--- src/rtl/sc_life_pkg.sv ---
// Shared definitions for the life-loss controller: state encodings and default timing.
package sc_life_pkg;

   localparam int ST_W = 3;

   typedef enum logic [ST_W-1:0] {
      ST_ARMED    = 3'b000,
      ST_PULSE    = 3'b001,
      ST_CHECK    = 3'b010,
      ST_INVULN   = 3'b011,
      ST_GAMEOVER = 3'b100
   } state_t;

   localparam int DEF_INVULN_TICKS = 25000000;
   localparam int DEF_BLINK_TICKS  = 3125000;
   localparam int DEF_CNT_WIDTH    = 25;

   // Bits needed to count 0 .. ticks-1, never less than one.
   function automatic int ticks_width(input int ticks);
      return (ticks <= 2) ? 1 : $clog2(ticks);
   endfunction

endpackage

--- src/rtl/sc_cc_tick_counter.sv ---
// Up-counter with synchronous clear and enable; flags and wraps at TERMINAL.
module sc_cc_tick_counter #(
   parameter int WIDTH    = 4,
   parameter int TERMINAL = 7
) (
   input  logic i_clk_sys,
   input  logic i_rst_b,
   input  logic i_clr,
   input  logic i_en,
   output logic o_tc
);

   localparam logic [WIDTH-1:0] TC_VAL = WIDTH'(TERMINAL);

   logic [WIDTH-1:0] r_count;
   logic             w_tc;

   assign w_tc = (r_count == TC_VAL);
   assign o_tc = w_tc;

   always_ff @(posedge i_clk_sys or negedge i_rst_b) begin
      if (!i_rst_b) begin
         r_count <= '0;
      end else if (i_clr) begin
         r_count <= '0;
      end else if (i_en) begin
         r_count <= w_tc ? '0 : r_count + 1'b1;
      end
   end

endmodule

--- src/rtl/sc_ctrl_life_loss.sv ---
// Life-loss controller: one subtract pulse per collision hit, invulnerability window
// with sprite blink, and game-over detection from the lives register.
//
//   state     | meaning
//   ARMED     | waiting for a collision falling edge
//   PULSE     | subtract-life strobe low for this one cycle
//   CHECK     | lives register updated; decide INVULN or GAMEOVER
//   INVULN    | invulnerability window, hits ignored, sprite blinks
//   GAMEOVER  | no lives left; wait for gameStart
module sc_ctrl_life_loss
   import sc_life_pkg::*;
#(
   parameter int INVULN_TICKS = DEF_INVULN_TICKS,
   parameter int BLINK_TICKS  = DEF_BLINK_TICKS,
   parameter int CNT_WIDTH    = DEF_CNT_WIDTH
) (
   input  logic            CtrlLIFE_LOSS_CLOCK_50,
   input  logic            CtrlLIFE_LOSS_RESET_InLow,
   input  logic            CtrlLIFE_LOSS_gameStart_InLow,
   input  logic            CtrlLIFE_LOSS_collision_InLow,
   input  logic            CtrlLIFE_LOSS_sinVidas_InLow,
   output logic            CtrlLIFE_LOSS_substractLife_OutLow,
   output logic            CtrlLIFE_LOSS_invulnerable_OutHigh,
   output logic            CtrlLIFE_LOSS_blink_OutHigh,
   output logic            CtrlLIFE_LOSS_gameOver_OutHigh,
   output logic [ST_W-1:0] CtrlLIFE_LOSS_state_OutBUS
);

   localparam int BLK_W = ticks_width(BLINK_TICKS);

   state_t r_state;
   state_t w_state_nxt;
   logic   r_col_prev;
   logic   r_blink_phase;
   logic   w_hit_edge;
   logic   w_start;
   logic   w_cnt_clr;
   logic   w_cnt_en;
   logic   w_inv_tc;
   logic   w_blk_tc;
   logic   w_sub_n;
   logic   w_invuln;
   logic   w_blink;
   logic   w_game_over;

   assign w_start    = ~CtrlLIFE_LOSS_gameStart_InLow;
   assign w_hit_edge = r_col_prev & ~CtrlLIFE_LOSS_collision_InLow;
   assign w_cnt_en   = (r_state == ST_INVULN);
   assign w_cnt_clr  = (r_state != ST_INVULN) | w_start;

   sc_cc_tick_counter #(
      .WIDTH    (CNT_WIDTH),
      .TERMINAL (INVULN_TICKS - 1)
   ) u_invuln_cnt (
      .i_clk_sys (CtrlLIFE_LOSS_CLOCK_50),
      .i_rst_b   (CtrlLIFE_LOSS_RESET_InLow),
      .i_clr     (w_cnt_clr),
      .i_en      (w_cnt_en),
      .o_tc      (w_inv_tc)
   );

   sc_cc_tick_counter #(
      .WIDTH    (BLK_W),
      .TERMINAL (BLINK_TICKS - 1)
   ) u_blink_cnt (
      .i_clk_sys (CtrlLIFE_LOSS_CLOCK_50),
      .i_rst_b   (CtrlLIFE_LOSS_RESET_InLow),
      .i_clr     (w_cnt_clr),
      .i_en      (w_cnt_en),
      .o_tc      (w_blk_tc)
   );

   always_ff @(posedge CtrlLIFE_LOSS_CLOCK_50 or negedge CtrlLIFE_LOSS_RESET_InLow) begin
      if (!CtrlLIFE_LOSS_RESET_InLow) begin
         r_state       <= ST_GAMEOVER;
         r_col_prev    <= 1'b1;
         r_blink_phase <= 1'b0;
      end else begin
         r_state    <= w_state_nxt;
         r_col_prev <= CtrlLIFE_LOSS_collision_InLow;
         // Phase 0 shows the sprite, so blink starts high on window entry.
         if (w_cnt_clr) begin
            r_blink_phase <= 1'b0;
         end else if (w_blk_tc) begin
            r_blink_phase <= ~r_blink_phase;
         end
      end
   end

   always_comb begin
      w_state_nxt = r_state;
      w_sub_n     = 1'b1;
      w_invuln    = 1'b0;
      w_blink     = 1'b0;
      w_game_over = 1'b0;

      unique case (r_state)
         ST_ARMED: begin
            // Check lives before accepting a hit so the register cannot wrap below zero.
            if (!CtrlLIFE_LOSS_sinVidas_InLow) begin
               w_state_nxt = ST_GAMEOVER;
            end else if (w_hit_edge) begin
               w_state_nxt = ST_PULSE;
            end
         end
         ST_PULSE: begin
            w_sub_n     = 1'b0;
            w_state_nxt = ST_CHECK;
         end
         ST_CHECK: begin
            w_state_nxt = CtrlLIFE_LOSS_sinVidas_InLow ? ST_INVULN : ST_GAMEOVER;
         end
         ST_INVULN: begin
            w_invuln = 1'b1;
            w_blink  = ~r_blink_phase;
            if (w_inv_tc) begin
               w_state_nxt = ST_ARMED;
            end
         end
         ST_GAMEOVER: begin
            w_game_over = 1'b1;
         end
         default: begin
            w_state_nxt = ST_GAMEOVER;
         end
      endcase

      if (w_start) begin
         w_state_nxt = ST_ARMED;
      end
   end

   assign CtrlLIFE_LOSS_substractLife_OutLow = w_sub_n;
   assign CtrlLIFE_LOSS_invulnerable_OutHigh = w_invuln;
   assign CtrlLIFE_LOSS_blink_OutHigh        = w_blink;
   assign CtrlLIFE_LOSS_gameOver_OutHigh     = w_game_over;
   assign CtrlLIFE_LOSS_state_OutBUS         = r_state;

endmodule
--- config.mk ---
export PLATFORM = ihp-sg13g2
export DESIGN_NAME = sc_ctrl_life_loss
export DESIGN_NICKNAME = d
export VERILOG_FILES = /design/src/rtl/sc_life_pkg.sv /design/src/rtl/sc_cc_tick_counter.sv /design/src/rtl/sc_ctrl_life_loss.sv
export SDC_FILE = /design/constraint.sdc
export NUM_CORES = 1
export LEC_CHECK = 0
export BUFFER_PORTS_ARGS = -buffer_cell sg13g2_buf_2
export CAP_MARGIN = 15
export CELL_PAD_IN_SITES_DETAIL_PLACEMENT = 0
export CELL_PAD_IN_SITES_GLOBAL_PLACEMENT = 2
export CORE_MARGIN = 24
export CORE_UTILIZATION = 37
export CTS_CLUSTER_SIZE = 5
export DETAILED_ROUTE_END_ITERATION = 12
export HOLD_SLACK_MARGIN = 0.12
export PLACE_DENSITY_LB_ADDON = 0.1
export SLEW_MARGIN = 5
export SYNTH_ARGS = -nofsm -noshare
export SYNTH_HDL_FRONTEND = slang
export SYNTH_HIERARCHICAL = 1
export SYNTH_SLANG_ARGS = --single-unit
--- constraint.sdc ---
create_clock -name CtrlLIFE_LOSS_CLOCK_50 -period 2.17 [get_ports CtrlLIFE_LOSS_CLOCK_50]
set_clock_uncertainty 0.15 [all_clocks]
set_input_delay 0.217 -clock CtrlLIFE_LOSS_CLOCK_50 [delete_from_list [all_inputs] [get_ports CtrlLIFE_LOSS_CLOCK_50]]
set_output_delay 0.217 -clock CtrlLIFE_LOSS_CLOCK_50 [all_outputs]
set_load 0.05 [all_outputs]
* Word level (Yosys, flattened, before mapping)
Index checks and enable logic that the tools add are counted.
Storage, ports and cells: register bits after elaboration 52, input port bits 5, output and inout port bits 7, word-level logic and storage cells 44
Cells by class: add/sub/neg operators 2, equality and inequality tests 10, muxes and demuxes 18, bitwise gates (word level) 5, reductions and logical operators 4
Operators with widths (count):
- two-way mux 25 bit | 3
- two-way mux 22 bit | 3
- adder 25 x 1 -> 25 bit, second input constant | 1
- equality test 25 bit, second input constant | 1
- adder 22 x 1 -> 22 bit, second input constant | 1
- equality test 22 bit, second input constant | 1
- two-way mux 3 bit | 5
- case mux 3 bit (5 select lines) | 1
- equality test 3 x 2 -> 1 bit, second input constant | 2
- two-way mux 1 bit | 6
- != test 4 bit, second input constant | 1
- nonzero test 2 bit | 2
- equality test 3 x 1 -> 1 bit, second input constant | 1
- equality test 3 bit, second input constant | 1
- zero test 3 bit | 1
- != test 3 x 2 -> 1 bit, second input constant | 1
- != test 3 bit, second input constant | 1
- inverter 1 bit | 3
- AND reduction 3 bit | 1
- != test 2 bit, second input constant | 1
- AND 1 bit | 1
- OR 1 bit | 1

* Logic depth before layout (Yosys ltp)
Gate-level depths: netlist (run 1).
depth after elaboration 6, mapped depth 8, gate-level depth less buffers 7

* Cells and area by module
The synthesis (run 1) kept the hierarchy.
Modules (own cells, without submodules):
- sc_cc_tick_counter (u_invuln_cnt) | instances 1, cells an instance 166, area each 2625.3 um^2
- sc_cc_tick_counter (u_blink_cnt) | instances 1, cells an instance 158, area each 2387.4 um^2
- sc_ctrl_life_loss | instances 1, cells an instance 25, area each 437.3 um^2

* Least setup slack after synthesis (run 1)
OpenSTA, ideal clock, no wires.
path type register -> register, start point reg r_state[0] (netlist: CtrlLIFE_LOSS_state_OutBUS[0]), end point reg u_invuln_cnt.r_count[10], arrival 1.559 ns, required time 1.898 ns, path slack 0.339 ns, stages on the path, launching flop included 7, path through dfrbpq_1 and3_2 nand4_1 nor3_1 nand4_1 xor2_1 nor2_1
Between the ends: word-level cells in the longest chain between the ends 3
RTL lines:
- start: declaration | line sc_ctrl_life_loss.sv:31 | state_t r_state;
- start signal: assignment | line sc_ctrl_life_loss.sv:79 | r_state <= w_state_nxt;
- != test 3 x 2 -> 1 bit | line sc_ctrl_life_loss.sv:49 | assign w_cnt_clr = (r_state != ST_INVULN) | w_start;
- OR 1 bit | line sc_ctrl_life_loss.sv:49
- two-way mux 25 bit or nonzero test 2 bit (tied branches)
- end signal: assignment | line sc_cc_tick_counter.sv:27 | r_count <= w_tc ? '0 : r_count + 1'b1;
- end: declaration | line sc_cc_tick_counter.sv:15 | logic [WIDTH-1:0] r_count;
Parallel ways exist; a longest one is shown, timed or not. A chain may end at the register's enable or synchronous reset.

* Worst setup path in the final report (run 1)
start point reg u_invuln_cnt.r_count[2], end point reg u_invuln_cnt.r_count[20]
Between the ends: word-level cells in the longest chain between the ends 4
RTL lines:
- adder 25 x 1 -> 25 bit or equality test 25 bit (tied branches) | line sc_cc_tick_counter.sv:27, sc_cc_tick_counter.sv:18
- two-way mux 25 bit * | line sc_cc_tick_counter.sv:27
- two-way mux 25 bit * | line sc_cc_tick_counter.sv:26 | end else if (i_en) begin
- two-way mux 25 bit * | line sc_cc_tick_counter.sv:24 | end else if (i_clr) begin
Every way passes the cells marked *; elsewhere a longest branch is shown, timed or not. The select of a mux whose other input is x is not followed.

==> results of run 1 <==
-- stage by stage --
| step | hold slack [ps] | util, % | power [mW] | instances |
|---|---|---|---|---|
| floorplan | 118 | - | 1.32 | 349 |
| global placement | 169 | 40.0 | 1.35 | 376 |
| detailed placement | 168 | 40.0 | 1.35 | 376 |
| CTS | 185 | 41.6 | 1.73 | 394 |
| global route | 203 | 41.6 | 1.76 | 394 |
| finish | 181 | 41.6 | 1.71 | 394 |
-- sequential cells by signal, summed over array words and instances (netlist names) --
register / count
u_invuln_cnt/r_count: 25
u_blink_cnt/r_count: 22
CtrlLIFE_LOSS_state_OutBUS: 3
r_blink_phase: 1
r_col_prev: 1
-- logic make-up (layout without fill, tap and decap cells) --
logic type             count (synthesis)  in the layout  share of synthesized area (%)
flip-flops                            52             52                           46.7
AND/OR/NAND/NOR                      199            199                           34.8
buffers and inverters                 28             73                           3.23
AO/OA/AOI/OAI                         44             44                           8.32
XOR/XNOR                              26             26                           6.92
-- power breakdown --
part	internal, mW	total (mW)	switching (mW)
logic	0.0135	0.0386	0.0251
clock network	0.159	0.382	0.222
registers	1.29	1.29	0.00162
total	1.46	1.71	0.249
-- worst max-delay path, delay by kind of cell, from the launching register on --
family             cells  cell delay, ps
DFF                    1             220
and+or+nand+nor        3             870
AOI/OAI and AO/OA      2             380
-- cell usage in the layout, fill, tap and decap left out, drive strengths merged, types with 6 or more instances in the layout --
cell,Yosys,routed
nand4,18,18
inv,16,20
dfrbpq,52,52
nor4,11,11
nand2,30,30
or4,7,7
xor2,15,15
buf,12,48
nor3,22,22
nor2,45,45
o21ai,13,13
a21oi,15,15
nand3,21,21
nand3b,6,6
a22oi,11,11
xnor2,11,11
nor2b,11,11
-- layer usage --
metal   wire length, um  part of all wire, %
Metal2             5490                   56
Metal3             4180                   42
Metal4              199                  2.0
Metal5                0                    0
-- repair_timing --
| item | CTS | global route |
|---|---|---|
| hold endpoints to repair | 8 | 0 |
| hold buffers | 5 | 0 |
| endpoints found under the setup margin | 0 | 0 |
-- layout make-up --
cell class | count | area share [%]
Clock buffer | 9 | 2.21
Sequential cell | 52 | 43.2
Clock inverter | 4 | 0.369
Multi-Input combinational cell | 269 | 46.2
Inverter | 16 | 1.48
Timing Repair Buffer | 44 | 6.52
-- worst max path at each step --
stage | from | end | slack [ps] | cells past startpoint
3_3_place_gp | u_invuln_cnt/r_count[2] | u_invuln_cnt/r_count[20] | 450 | 5
5_1_grt | CtrlLIFE_LOSS_state_OutBUS[1] | u_blink_cnt/r_count[8] | 290 | 8
6_report | u_invuln_cnt/r_count[2] | u_invuln_cnt/r_count[20] | 440 | 5
4_1_cts | CtrlLIFE_LOSS_state_OutBUS[1] | u_blink_cnt/r_count[21] | 450 | 7
3_5_place_dp | u_invuln_cnt/r_count[2] | u_invuln_cnt/r_count[21] | 460 | 5
2_1_floorplan | CtrlLIFE_LOSS_state_OutBUS[0] | u_invuln_cnt/r_count[10] | 340 | 6
==> implementation parameters, run 1 <==
Parameter                              Value

Global route
  First-pass GRT wire length ... 16700 um
  GRT Residual Overflow ... 0
  Vias in the first global route ... 2698
  GRT Overall Usage ... 4.95%
  Metal2 Usage GRT ... 12.8%
  Global-route layer with the greatest usage ... Metal2
  GR Layer Usage Metal4 ... 0%
  Metal3 routing resource usage after global routing ... 7.59%
  Pin count of the biggest net entering global routing ... 9
  Initial antenna violation count ... 0

Synth
  Most used flip-flop cell after synthesis ... sg13g2_dfrbpq_1
  Share of Yosys cell area claimed by the top area cell type ... 46.7%
  Commonest cells in the synthesized netlist ... 52 x sg13g2_dfrbpq_1, 44 x sg13g2_nor2_1, 29 x sg13g2_nand2_1
  Main area contributors after synthesis ... sg13g2_dfrbpq_1 47%, sg13g2_nor2_1 5.9%, sg13g2_xor2_1 4.0%
  Synth warn ... 5
  Count of state elements after synthesis ... 52
  Gate count of the mapped netlist ... 349
  Cell area after synthesis ... 0.00545 sq mm
  Biggest area consumer among synthesized cells ... sg13g2_dfrbpq_1
  Syn_nets ... 354
  Share of synthesized area occupied by flip-flops and latches ... 46.7%
  Synthesized area per cell ... 15.6 sq um
  Number of library cell types mapped by synthesis ... 34
  Cell with the most instances after synthesis ... sg13g2_dfrbpq_1

STA
  Pin slew with the least headroom to its limit ... 424 ps
  Number of max-fanout violations in the final report ... 0
  Fin Setup TNS ... 0 ps
  Final setup violation count ... 0
  Unrepaired setup endpoints after global routing ... false
  Max Fclk ... 0.578 GHz
  Final setup slack of the worst path ... 439 ps
  Final number of hold-violating endpoints ... 0
  Minimum period implied by the final worst setup slack ... 1730 ps
  Final Cycle Share ... 79.8%
  Max-slew violations ... 0
  Worst max-slew margin expressed relative to the limit ... 83.1%

Floorplan
  Initial cell density of the core ... 38.5%
  Well-tap cell count ... 0
  Top-Level Pins ... 12
  Row Count ... 31
  Core ar. ... 0.0142 sq mm
  Floorplan die width ... 169 um
  Vertical die dimension ... 169 um
  Die ar. ... 0.0287 sq mm

Setup path
  Worst Setup End Kind ... flip-flop
  Path depth of the worst reg2reg path ... 5
  Reg2reg end ... u_invuln_cnt/r_count[20]
  R2R setup slack ... 440 ps
  Slowest cell on crit path ... sg13g2_nand4_1
  Crit Path Class ... flip-flop to flip-flop
  Critical path startpoint category ... flip-flop
  Required arrival time at the worst endpoint ... 2150 ps
  Slowest stage delay, CP ... 340 ps
  Worst EP arrival ... 1710 ps
  Most used cell, CP ... sg13g2_or4_1
  Crit-path max FO ... 6
  Critical path, cell by cell ... nand4_1, or4_1, o21ai_1, or4_1, a21oi_2
  R2R Path Start ... u_invuln_cnt/r_count[2]

Detailed routing
  Via count ... 2631
  1st-pass router iterations ... 4
  Wire length per cell after detailed routing ... 25.1 um
  Via-to-Cell Ratio ... 6.68
  Count of antenna-violating nets left after detailed routing ... 0
  Number of design-rule violations left by the first detailed-router iteration ... 105
  Final wirelength ... 9870 um
  Count of unresolved DRC violations after routing ... 0

Placed design
  Buffers on Ports ... 11
  Post-detailed-placement cell area ... 0.00566 sq mm
  Worst-case setup slack after placement ... 460 ps
  Routability-driven placement congestion ratio ... 0.456
  Estimated wirelength of the detail-placed design ... 7370 um

Clock network
  Clk Tree Root Cell ... sg13g2_buf_4
  Insertion delay of the later-clocked pin in the worst-skew pair ... 240 ps
  Clock input transition at the sequential cells of the worst setup and hold paths ... 60 ps
  TritonCTS clock tree ... done
  Clock sinks ... 52
  PostCTS Resize Cnt ... 0
  Post-CTS setup-driven buffer insertion count ... 0
  Clock buffer count from CTS ... 9
  Maximum clock insertion buffer count ... 2
  Number of H-tree levels ... 3

Power and ir drop
  Leak pwr ... 529 nW
  Peak supply drop ... 0.00294 V
  Power per standard cell area ... 290 mW/mm^2

Finish
  Layout fillers ... 898
  Area overhead of the layout relative to synthesis ... 8.22%
  Area occupied by registers ... 0.00255 sq mm
  Multi-input gate area ... 0.00273 sq mm
  Count of inserted antenna diode cells ... 0
  Final instance area ... 0.00590 sq mm
  Post-layout nets ... 397
  Share of post-route cells with drive strength above 1 ... 8.12%

Run
  Max_cap viols ... 0

Worst hold path
  End of the worst hold path ... r_blink_phase
  Critical hold path startpoint ... r_blink_phase
  Worst min-delay path category ... flip-flop to flip-flop
  Hold depth ... 2

Status
  Result of the run ... complete, no violations
(Power assumes the default switching activity.)
==> run 2: changes to the inputs <==
ABC_AREA = 1   (was unset)
clock period = 1.6 ns   (was 2.17 ns; I/O delays follow)
==> run 2 against run 1 <==
Compared with the run above: critical path depth increased by 4; cell count grew 8.6%; worst setup slack got worse by 320 ps; clock power is 41% higher; clock-buffer cell count rose by 3; critical path type unchanged; critical endpoint is now u_blink_cnt/r_count[15]; highest routed layer unchanged.
==> implementation parameters, run 2 <==
Parameter                              Value

Finish
  Area overhead of the layout relative to synthesis ... 12.7% (was 8.22%)
  Register containing the most flip-flops in the final layout ... u_invuln_cnt/r_count (unchanged)
  Post-layout nets ... 428 (was 397)
  Count of inserted antenna diode cells ... 0 (unchanged)
  Layout fillers ... 872 (was 898)
  Non-Filler Instances ... 428 (was 394)
  Most used cells in the layout excluding fill and tap cells ... 58 x sg13g2_inv_1, 48 x sg13g2_dfrbpq_1, 47 x sg13g2_nor2_1 (was 52 x sg13g2_dfrbpq_1, 44 x sg13g2_nor2_1, 29 x sg13g2_nand2_1)
  Leading cell type in the layout, fill and taps excluded ... sg13g2_inv_1 (was sg13g2_dfrbpq_1)
  Share of post-route cells with drive strength above 1 ... 15.7% (was 8.12%)
  Max FFs per register ... 25 (unchanged)

Global route
  GRT Overall Usage ... 4.51% (was 4.95%)
  Vias in the first global route ... 2611 (was 2698)
  GRT Residual Overflow ... 0 (unchanged)
  Pin count of the biggest net entering global routing ... 9 (unchanged)
  First-pass GRT wire length ... 14700 um (was 16700 um)
  Initial antenna violation count ... 0 (unchanged)

Floorplan
  Vertical die dimension ... 166 um (was 169 um)
  Core ar. ... 0.0133 sq mm (was 0.0142 sq mm)
  Well-tap cell count ... 0 (unchanged)
  Die ar. ... 0.0275 sq mm (was 0.0287 sq mm)
  Top-Level Pins ... 12 (unchanged)
  Floorplan die width ... 166 um (was 169 um)
  Initial cell density of the core ... 38.4% (was 38.5%)
  Row Count ... 30 (was 31)

STA
  Fin Setup TNS ... 0 ps (unchanged)
  Max-slew violations ... 0 (unchanged)
  Max Fclk ... 0.673 GHz (was 0.578 GHz)
  Pin slew with the least headroom to its limit ... 276 ps (was 424 ps)
  Final Cycle Share ... 92.9% (was 79.8%)
  Final number of hold-violating endpoints ... 0 (unchanged)
  Minimum period implied by the final worst setup slack ... 1490 ps (was 1730 ps)
  Final setup violation count ... 0 (unchanged)
  Number of max-fanout violations in the final report ... 0 (unchanged)
  Final setup slack of the worst path ... 114 ps (was 439 ps)
  Worst max-slew margin expressed relative to the limit ... 89.0% (was 83.1%)

Placed design
  Buffers on Ports ... 11 (unchanged)
  Post-placement cell count ... 399 (was 376)
  Routability-driven placement congestion ratio ... 0.480 (was 0.456)
  Estimated wirelength of the detail-placed design ... 6870 um (was 7370 um)
  Worst-case setup slack after placement ... 94.5 ps (was 460 ps)

Synth
  Most used flip-flop cell after synthesis ... sg13g2_dfrbpq_1 (unchanged)
  Share of synthesized area occupied by flip-flops and latches ... 49.7% (was 46.7%)
  Gate count of the mapped netlist ... 361 (was 349)
  Syn_nets ... 366 (was 354)
  Synthesized area per cell ... 14.2 sq um (was 15.6 sq um)
  Commonest cells in the synthesized netlist ... 58 x sg13g2_inv_1, 52 x sg13g2_dfrbpq_1, 50 x sg13g2_nor2_1 (was 52 x sg13g2_dfrbpq_1, 44 x sg13g2_nor2_1, 29 x sg13g2_nand2_1)
  Count of state elements after synthesis ... 52 (unchanged)
  Share of Yosys cell area claimed by the top area cell type ... 49.7% (was 46.7%)
  Main area contributors after synthesis ... sg13g2_dfrbpq_1 50%, sg13g2_nor3_1 7.4%, sg13g2_nor2_1 7.1% (was sg13g2_dfrbpq_1 47%, sg13g2_nor2_1 5.9%, sg13g2_xor2_1 4.0%)
  Number of library cell types mapped by synthesis ... 27 (was 34)
  Cell area after synthesis ... 0.00513 sq mm (was 0.00545 sq mm)
  Synth warn ... 5 (unchanged)
  Biggest area consumer among synthesized cells ... sg13g2_dfrbpq_1 (unchanged)
  Cell with the most instances after synthesis ... sg13g2_inv_1 (was sg13g2_dfrbpq_1)

Detailed routing
  Number of design-rule violations left by the first detailed-router iteration ... 132 (was 105)
  Wire length per cell after detailed routing ... 20.8 um (was 25.1 um)
  Via-to-Cell Ratio ... 5.72 (was 6.68)
  Final wirelength ... 8880 um (was 9870 um)
  Via count ... 2448 (was 2631)
  Count of unresolved DRC violations after routing ... 0 (unchanged)
  Count of antenna-violating nets left after detailed routing ... 0 (unchanged)
  1st-pass router iterations ... 4 (unchanged)
  Highest layer used for signal routing ... Metal4 (unchanged)
  Wire length the detailed router placed on Metal2 ... 4220 um (was 5490 um)
  Metal3 WL ... 4620 um (was 4180 um)
  DR WL Metal4 ... 44 um (was 199 um)

Setup path
  Required arrival time at the worst endpoint ... 1570 ps (was 2150 ps)
  Crit-path max FO ... 4 (was 6)
  Critical path startpoint category ... flip-flop (unchanged)
  Worst EP arrival ... 1460 ps (was 1710 ps)
  Worst Setup End Kind ... flip-flop (unchanged)
  Path depth of the worst reg2reg path ... 9 (was 5)
  Crit Path Class ... flip-flop to flip-flop (unchanged)

Clock network
  TritonCTS clock tree ... done (unchanged)
  Clock buffer count from CTS ... 9 (unchanged)
  Clock sinks ... 52 (unchanged)
  Maximum clock insertion buffer count ... 2 (unchanged)
  Insertion delay of the later-clocked pin in the worst-skew pair ... 240 ps (about the same)
  Clock input transition at the sequential cells of the worst setup and hold paths ... 50 ps (was 60 ps)
  Clk Tree Root Cell ... sg13g2_buf_4 (unchanged)
  Number of H-tree levels ... 3 (unchanged)

Run
  Max_cap viols ... 0 (unchanged)

Power and ir drop
  Peak supply drop ... 0.00664 V (was 0.00294 V)
  Leak pwr ... 481 nW (was 529 nW)
  Power per standard cell area ... 417 mW/mm^2 (was 290 mW/mm^2)

Worst hold path
  Hold depth ... 2 (unchanged)
  Worst min-delay path category ... flip-flop to flip-flop (unchanged)

Status
  Result of the run ... complete, no violations (unchanged)
[run 2: changes by cell type in the layout (fill, tap and decap cells not counted), sizes merged, moves of 7 or more]
cell,change
xnor2,-7
nand4,-10
nor2,+11
buf,+13
nor3,+25
a22oi,-11
inv,+43
nor4,-9
or4,-7
nand2,+26
xor2,-14
[run 2: metrics by stage]
step | power (mW) | instance area [sq um] | util, % | hold WS, ps
floorplan | 1.85 | 5160 | - | 60.8
global placement | 1.89 | 5430 | 40.7 | 128
detailed placement | 1.89 | 5430 | 40.7 | 127
CTS | 2.43 | 5690 | 42.7 | 141
global route | 2.49 | 5780 | 43.3 | 164
finish | 2.41 | 5780 | 43.3 | 142
[run 2: timing repair]
action                                  4_1_cts  5_1_grt
endpoints found under the setup margin        0       14
endpoints found under the hold margin         9        0
setup buffers                                 0        8
gates resized for setup                       0        7
hold buffers                                  5        0
[run 2: cells by family after synthesis]
group / Yosys count / synth area share, %
buf+inv: 62 / 7.19
xor+xnor: 5 / 1.42
simple gates: 207 / 35.2
compound gates: 35 / 6.55
flops: 52 / 49.7
[run 2: final cells by class]
type	count	area (sq um)	share of cell area (%)
Multi-Input combinational cell	247	2240	38.8
Timing Repair Buffer	54	477	8.26
Clock buffer	12	152	2.64
Sequential cell	52	2550	44.2
Clock inverter	4	21.8	0.377
Inverter	59	330	5.72
[run 2: worst paths after layout]
kind,start,to,slack (ps)
max in group asynchronous,CtrlLIFE_LOSS_RESET_InLow,u_blink_cnt/r_count[4],500
hold reg to reg,u_blink_cnt/r_count[2],u_blink_cnt/r_count[2],140
setup / recovery,u_blink_cnt/r_count[0],u_blink_cnt/r_count[15],110
setup reg to reg,u_blink_cnt/r_count[0],u_blink_cnt/r_count[15],110
min in group asynchronous,CtrlLIFE_LOSS_RESET_InLow,u_invuln_cnt/r_count[15],340
hold / removal,u_blink_cnt/r_count[2],u_blink_cnt/r_count[2],140
[run 2: routing by layer]
metal	global-route usage (%)	up-vias
Metal4	0	0
Metal5	0	-
Metal2	9.70	1094
Metal3	8.41	14
Metal1	-	1340
[run 2: where the power goes]
group	switching (mW)	internal [mW]	total [mW]
clock network	0.301	0.236	0.538
registers	0.00736	1.76	1.77
logic	0.0702	0.0372	0.107
[run 2: critical path, stage by stage, from the launching register on]
cell,delay (ps)
sg13g2_dfrbpq_1,220
sg13g2_nand3_1,160
sg13g2_nor2_2,120
sg13g2_nand3_1,160
sg13g2_nor3_2,190
sg13g2_buf_1,110
sg13g2_nand4_1,110
sg13g2_nand2_1,60
sg13g2_nand2_1,50
sg13g2_nor2b_1,50
==> run 3: changes to the inputs <==
CORE_UTILIZATION = 40   (was 37)
==> run 3 against run 2 <==
Compared with the run above: flip-flop and latch count is the same; clock power shrank 6.1%; via count grew 0.25%; first-iteration DRC count shrank 18%; highest routed layer unchanged.
==> implementation parameters, run 3 (synthesized netlist as in run 2, its figures left out) <==
Parameter                              Value

Clock network
  Maximum clock insertion buffer count ... 2 (unchanged)
  Number of H-tree levels ... 3 (unchanged)
  Insertion delay of the later-clocked pin in the worst-skew pair ... 240 ps (about the same)
  TritonCTS clock tree ... done (unchanged)
  Clk Tree Root Cell ... sg13g2_buf_4 (unchanged)
  Clock sinks ... 52 (unchanged)
  Clock input transition at the sequential cells of the worst setup and hold paths ... 50 ps (about the same)
  Clock buffer count from CTS ... 9 (unchanged)

STA
  Final setup violation count ... 0 (unchanged)
  Number of max-fanout violations in the final report ... 0 (unchanged)
  Pin slew with the least headroom to its limit ... 258 ps (was 276 ps)
  Max-slew violations ... 0 (unchanged)
  Minimum period implied by the final worst setup slack ... 1450 ps (was 1490 ps)
  Final Cycle Share ... 90.8% (was 92.9%)
  Final number of hold-violating endpoints ... 0 (unchanged)
  Final setup slack of the worst path ... 148 ps (was 114 ps)
  Max Fclk ... 0.688 GHz (was 0.673 GHz)
  Worst max-slew margin expressed relative to the limit ... 89.7% (was 89.0%)
  Unrepaired setup endpoints after global routing ... true

Placed design
  Worst-case setup slack after placement ... 74.0 ps (was 94.5 ps)
  Routability-driven placement congestion ratio ... 0.453 (was 0.480)
  Post-detailed-placement cell area ... 0.00542 sq mm (was 0.00543 sq mm)
  Estimated wirelength of the detail-placed design ... 6760 um (was 6870 um)
  Buffers on Ports ... 11 (unchanged)

Global route
  Vias in the first global route ... 2492 (was 2611)
  GRT Residual Overflow ... 0 (unchanged)
  Initial antenna violation count ... 0 (unchanged)
  Pin count of the biggest net entering global routing ... 9 (unchanged)
  GRT Overall Usage ... 4.79% (was 4.51%)
  First-pass GRT wire length ... 14500 um (was 14700 um)

Finish
  Max FFs per register ... 25 (unchanged)
  Most used cells in the layout excluding fill and tap cells ... 59 x sg13g2_inv_1, 50 x sg13g2_dfrbpq_1, 47 x sg13g2_nand2_1 (was 58 x sg13g2_inv_1, 48 x sg13g2_dfrbpq_1, 47 x sg13g2_nor2_1)
  Share of post-route cells with drive strength above 1 ... 14.6% (was 15.7%)
  Post-layout nets ... 421 (was 428)
  Count of inserted antenna diode cells ... 0 (unchanged)
  Final instance area ... 0.00571 sq mm (was 0.00578 sq mm)
  Leading cell type in the layout, fill and taps excluded ... sg13g2_inv_1 (unchanged)
  Register containing the most flip-flops in the final layout ... u_invuln_cnt/r_count (unchanged)
  Area overhead of the layout relative to synthesis ... 11.3% (was 12.7%)

Detailed routing
  1st-pass router iterations ... 4 (unchanged)
  Count of antenna-violating nets left after detailed routing ... 0 (unchanged)
  Via-to-Cell Ratio ... 5.87 (was 5.72)
  Number of design-rule violations left by the first detailed-router iteration ... 108 (was 132)
  Count of unresolved DRC violations after routing ... 0 (unchanged)
  Wire length per cell after detailed routing ... 20.9 um (was 20.8 um)
  Via count ... 2454 (was 2448)
  Final wirelength ... 8740 um (was 8880 um)

Floorplan
  Die ar. ... 0.0260 sq mm (was 0.0275 sq mm)
  Well-tap cell count ... 0 (unchanged)
  Top-Level Pins ... 12 (unchanged)
  Floorplan die width ... 161 um (was 166 um)
  Row Count ... 29 (was 30)
  Initial cell density of the core ... 41.5% (was 38.4%)
  Core ar. ... 0.0124 sq mm (was 0.0133 sq mm)
  Vertical die dimension ... 161 um (was 166 um)

Worst hold path
  Hold depth ... 2 (unchanged)
  Worst min-delay path category ... flip-flop to flip-flop (unchanged)

Setup path
  Worst Setup End Kind ... flip-flop (unchanged)
  Path depth of the worst reg2reg path ... 11 (was 9)
  Worst EP arrival ... 1410 ps (was 1460 ps)
  Required arrival time at the worst endpoint ... 1560 ps (was 1570 ps)
  Critical path startpoint category ... flip-flop (unchanged)
  Crit Path Class ... flip-flop to flip-flop (unchanged)
  Crit-path max FO ... 4 (unchanged)

Power and ir drop
  Power per standard cell area ... 417 mW/mm^2 (about the same)
  Peak supply drop ... 0.00332 V (was 0.00664 V)
  Leak pwr ... 434 nW (was 481 nW)

Run
  Max_cap viols ... 0 (unchanged)

Status
  Result of the run ... complete, no violations (unchanged)
run 3: where the power goes:
group / internal [mW] / switching [mW]
clock: 0.215 / 0.290
combinational: 0.0375 / 0.0714
sequential: 1.76 / 0.00722
run 3: final timing paths:
check / startpoint / end / slack [ps]
setup / recovery: u_invuln_cnt/r_count[4] / u_invuln_cnt/r_count[21] / 150
hold / removal: u_invuln_cnt/r_count[16] / u_invuln_cnt/r_count[16] / 140
setup reg to reg: u_invuln_cnt/r_count[4] / u_invuln_cnt/r_count[21] / 150
hold reg to reg: u_invuln_cnt/r_count[16] / u_invuln_cnt/r_count[16] / 140
max in group asynchronous: CtrlLIFE_LOSS_RESET_InLow / u_blink_cnt/r_count[3] / 450
min in group asynchronous: CtrlLIFE_LOSS_RESET_InLow / u_invuln_cnt/r_count[13] / 370
run 3: critical path, cell delays in order, from the launching register on:
cell and delay (ps):
sg13g2_dfrbpq_1 210, sg13g2_nand2_2 60, sg13g2_nor2_2 70, sg13g2_nand3_1 100, sg13g2_nor3_2 130, sg13g2_nand3_1 110
sg13g2_buf_4 100, sg13g2_nor2_2 70, sg13g2_nand3_1 140, sg13g2_nor2b_2 90, sg13g2_nor2_1 50, sg13g2_nor2_1 60
run 3: layout make-up:
cell class              instances  area [sq um]
inverters                      59           328
clock inverters                 4          21.8
fillers                       755          6660
multi-input cells             247          2240
flip-flops and latches         52          2550
repair buffers                 47           435
clock buffers                   9           131
run 3: what timing repair did:
item	CTS	global route
setup endpoints to repair	0	13
resized for setup	0	2
setup buffers	0	2
endpoints found under the hold margin	8	0
hold buffers	5	0
run 3: metrics by stage:
step	setup TNS [ps]	power [mW]	hold slack [ps]	std cells	utilization, %
finish	0	2.38	144	418	46.1
floorplan	-153	1.85	60.8	361	-
CTS	0	2.40	145	416	45.8
global route	-7.52	2.46	174	418	46.1
detailed placement	0	1.89	127	398	43.9
global placement	0	1.89	128	398	43.9
run 3: per-layer routing:
metal	track usage [%]	routed length, um	share of wire [%]
Metal5	0	0	0
Metal4	0	185	2.1
Metal3	7.82	3900	45
Metal2	11.8	4660	53
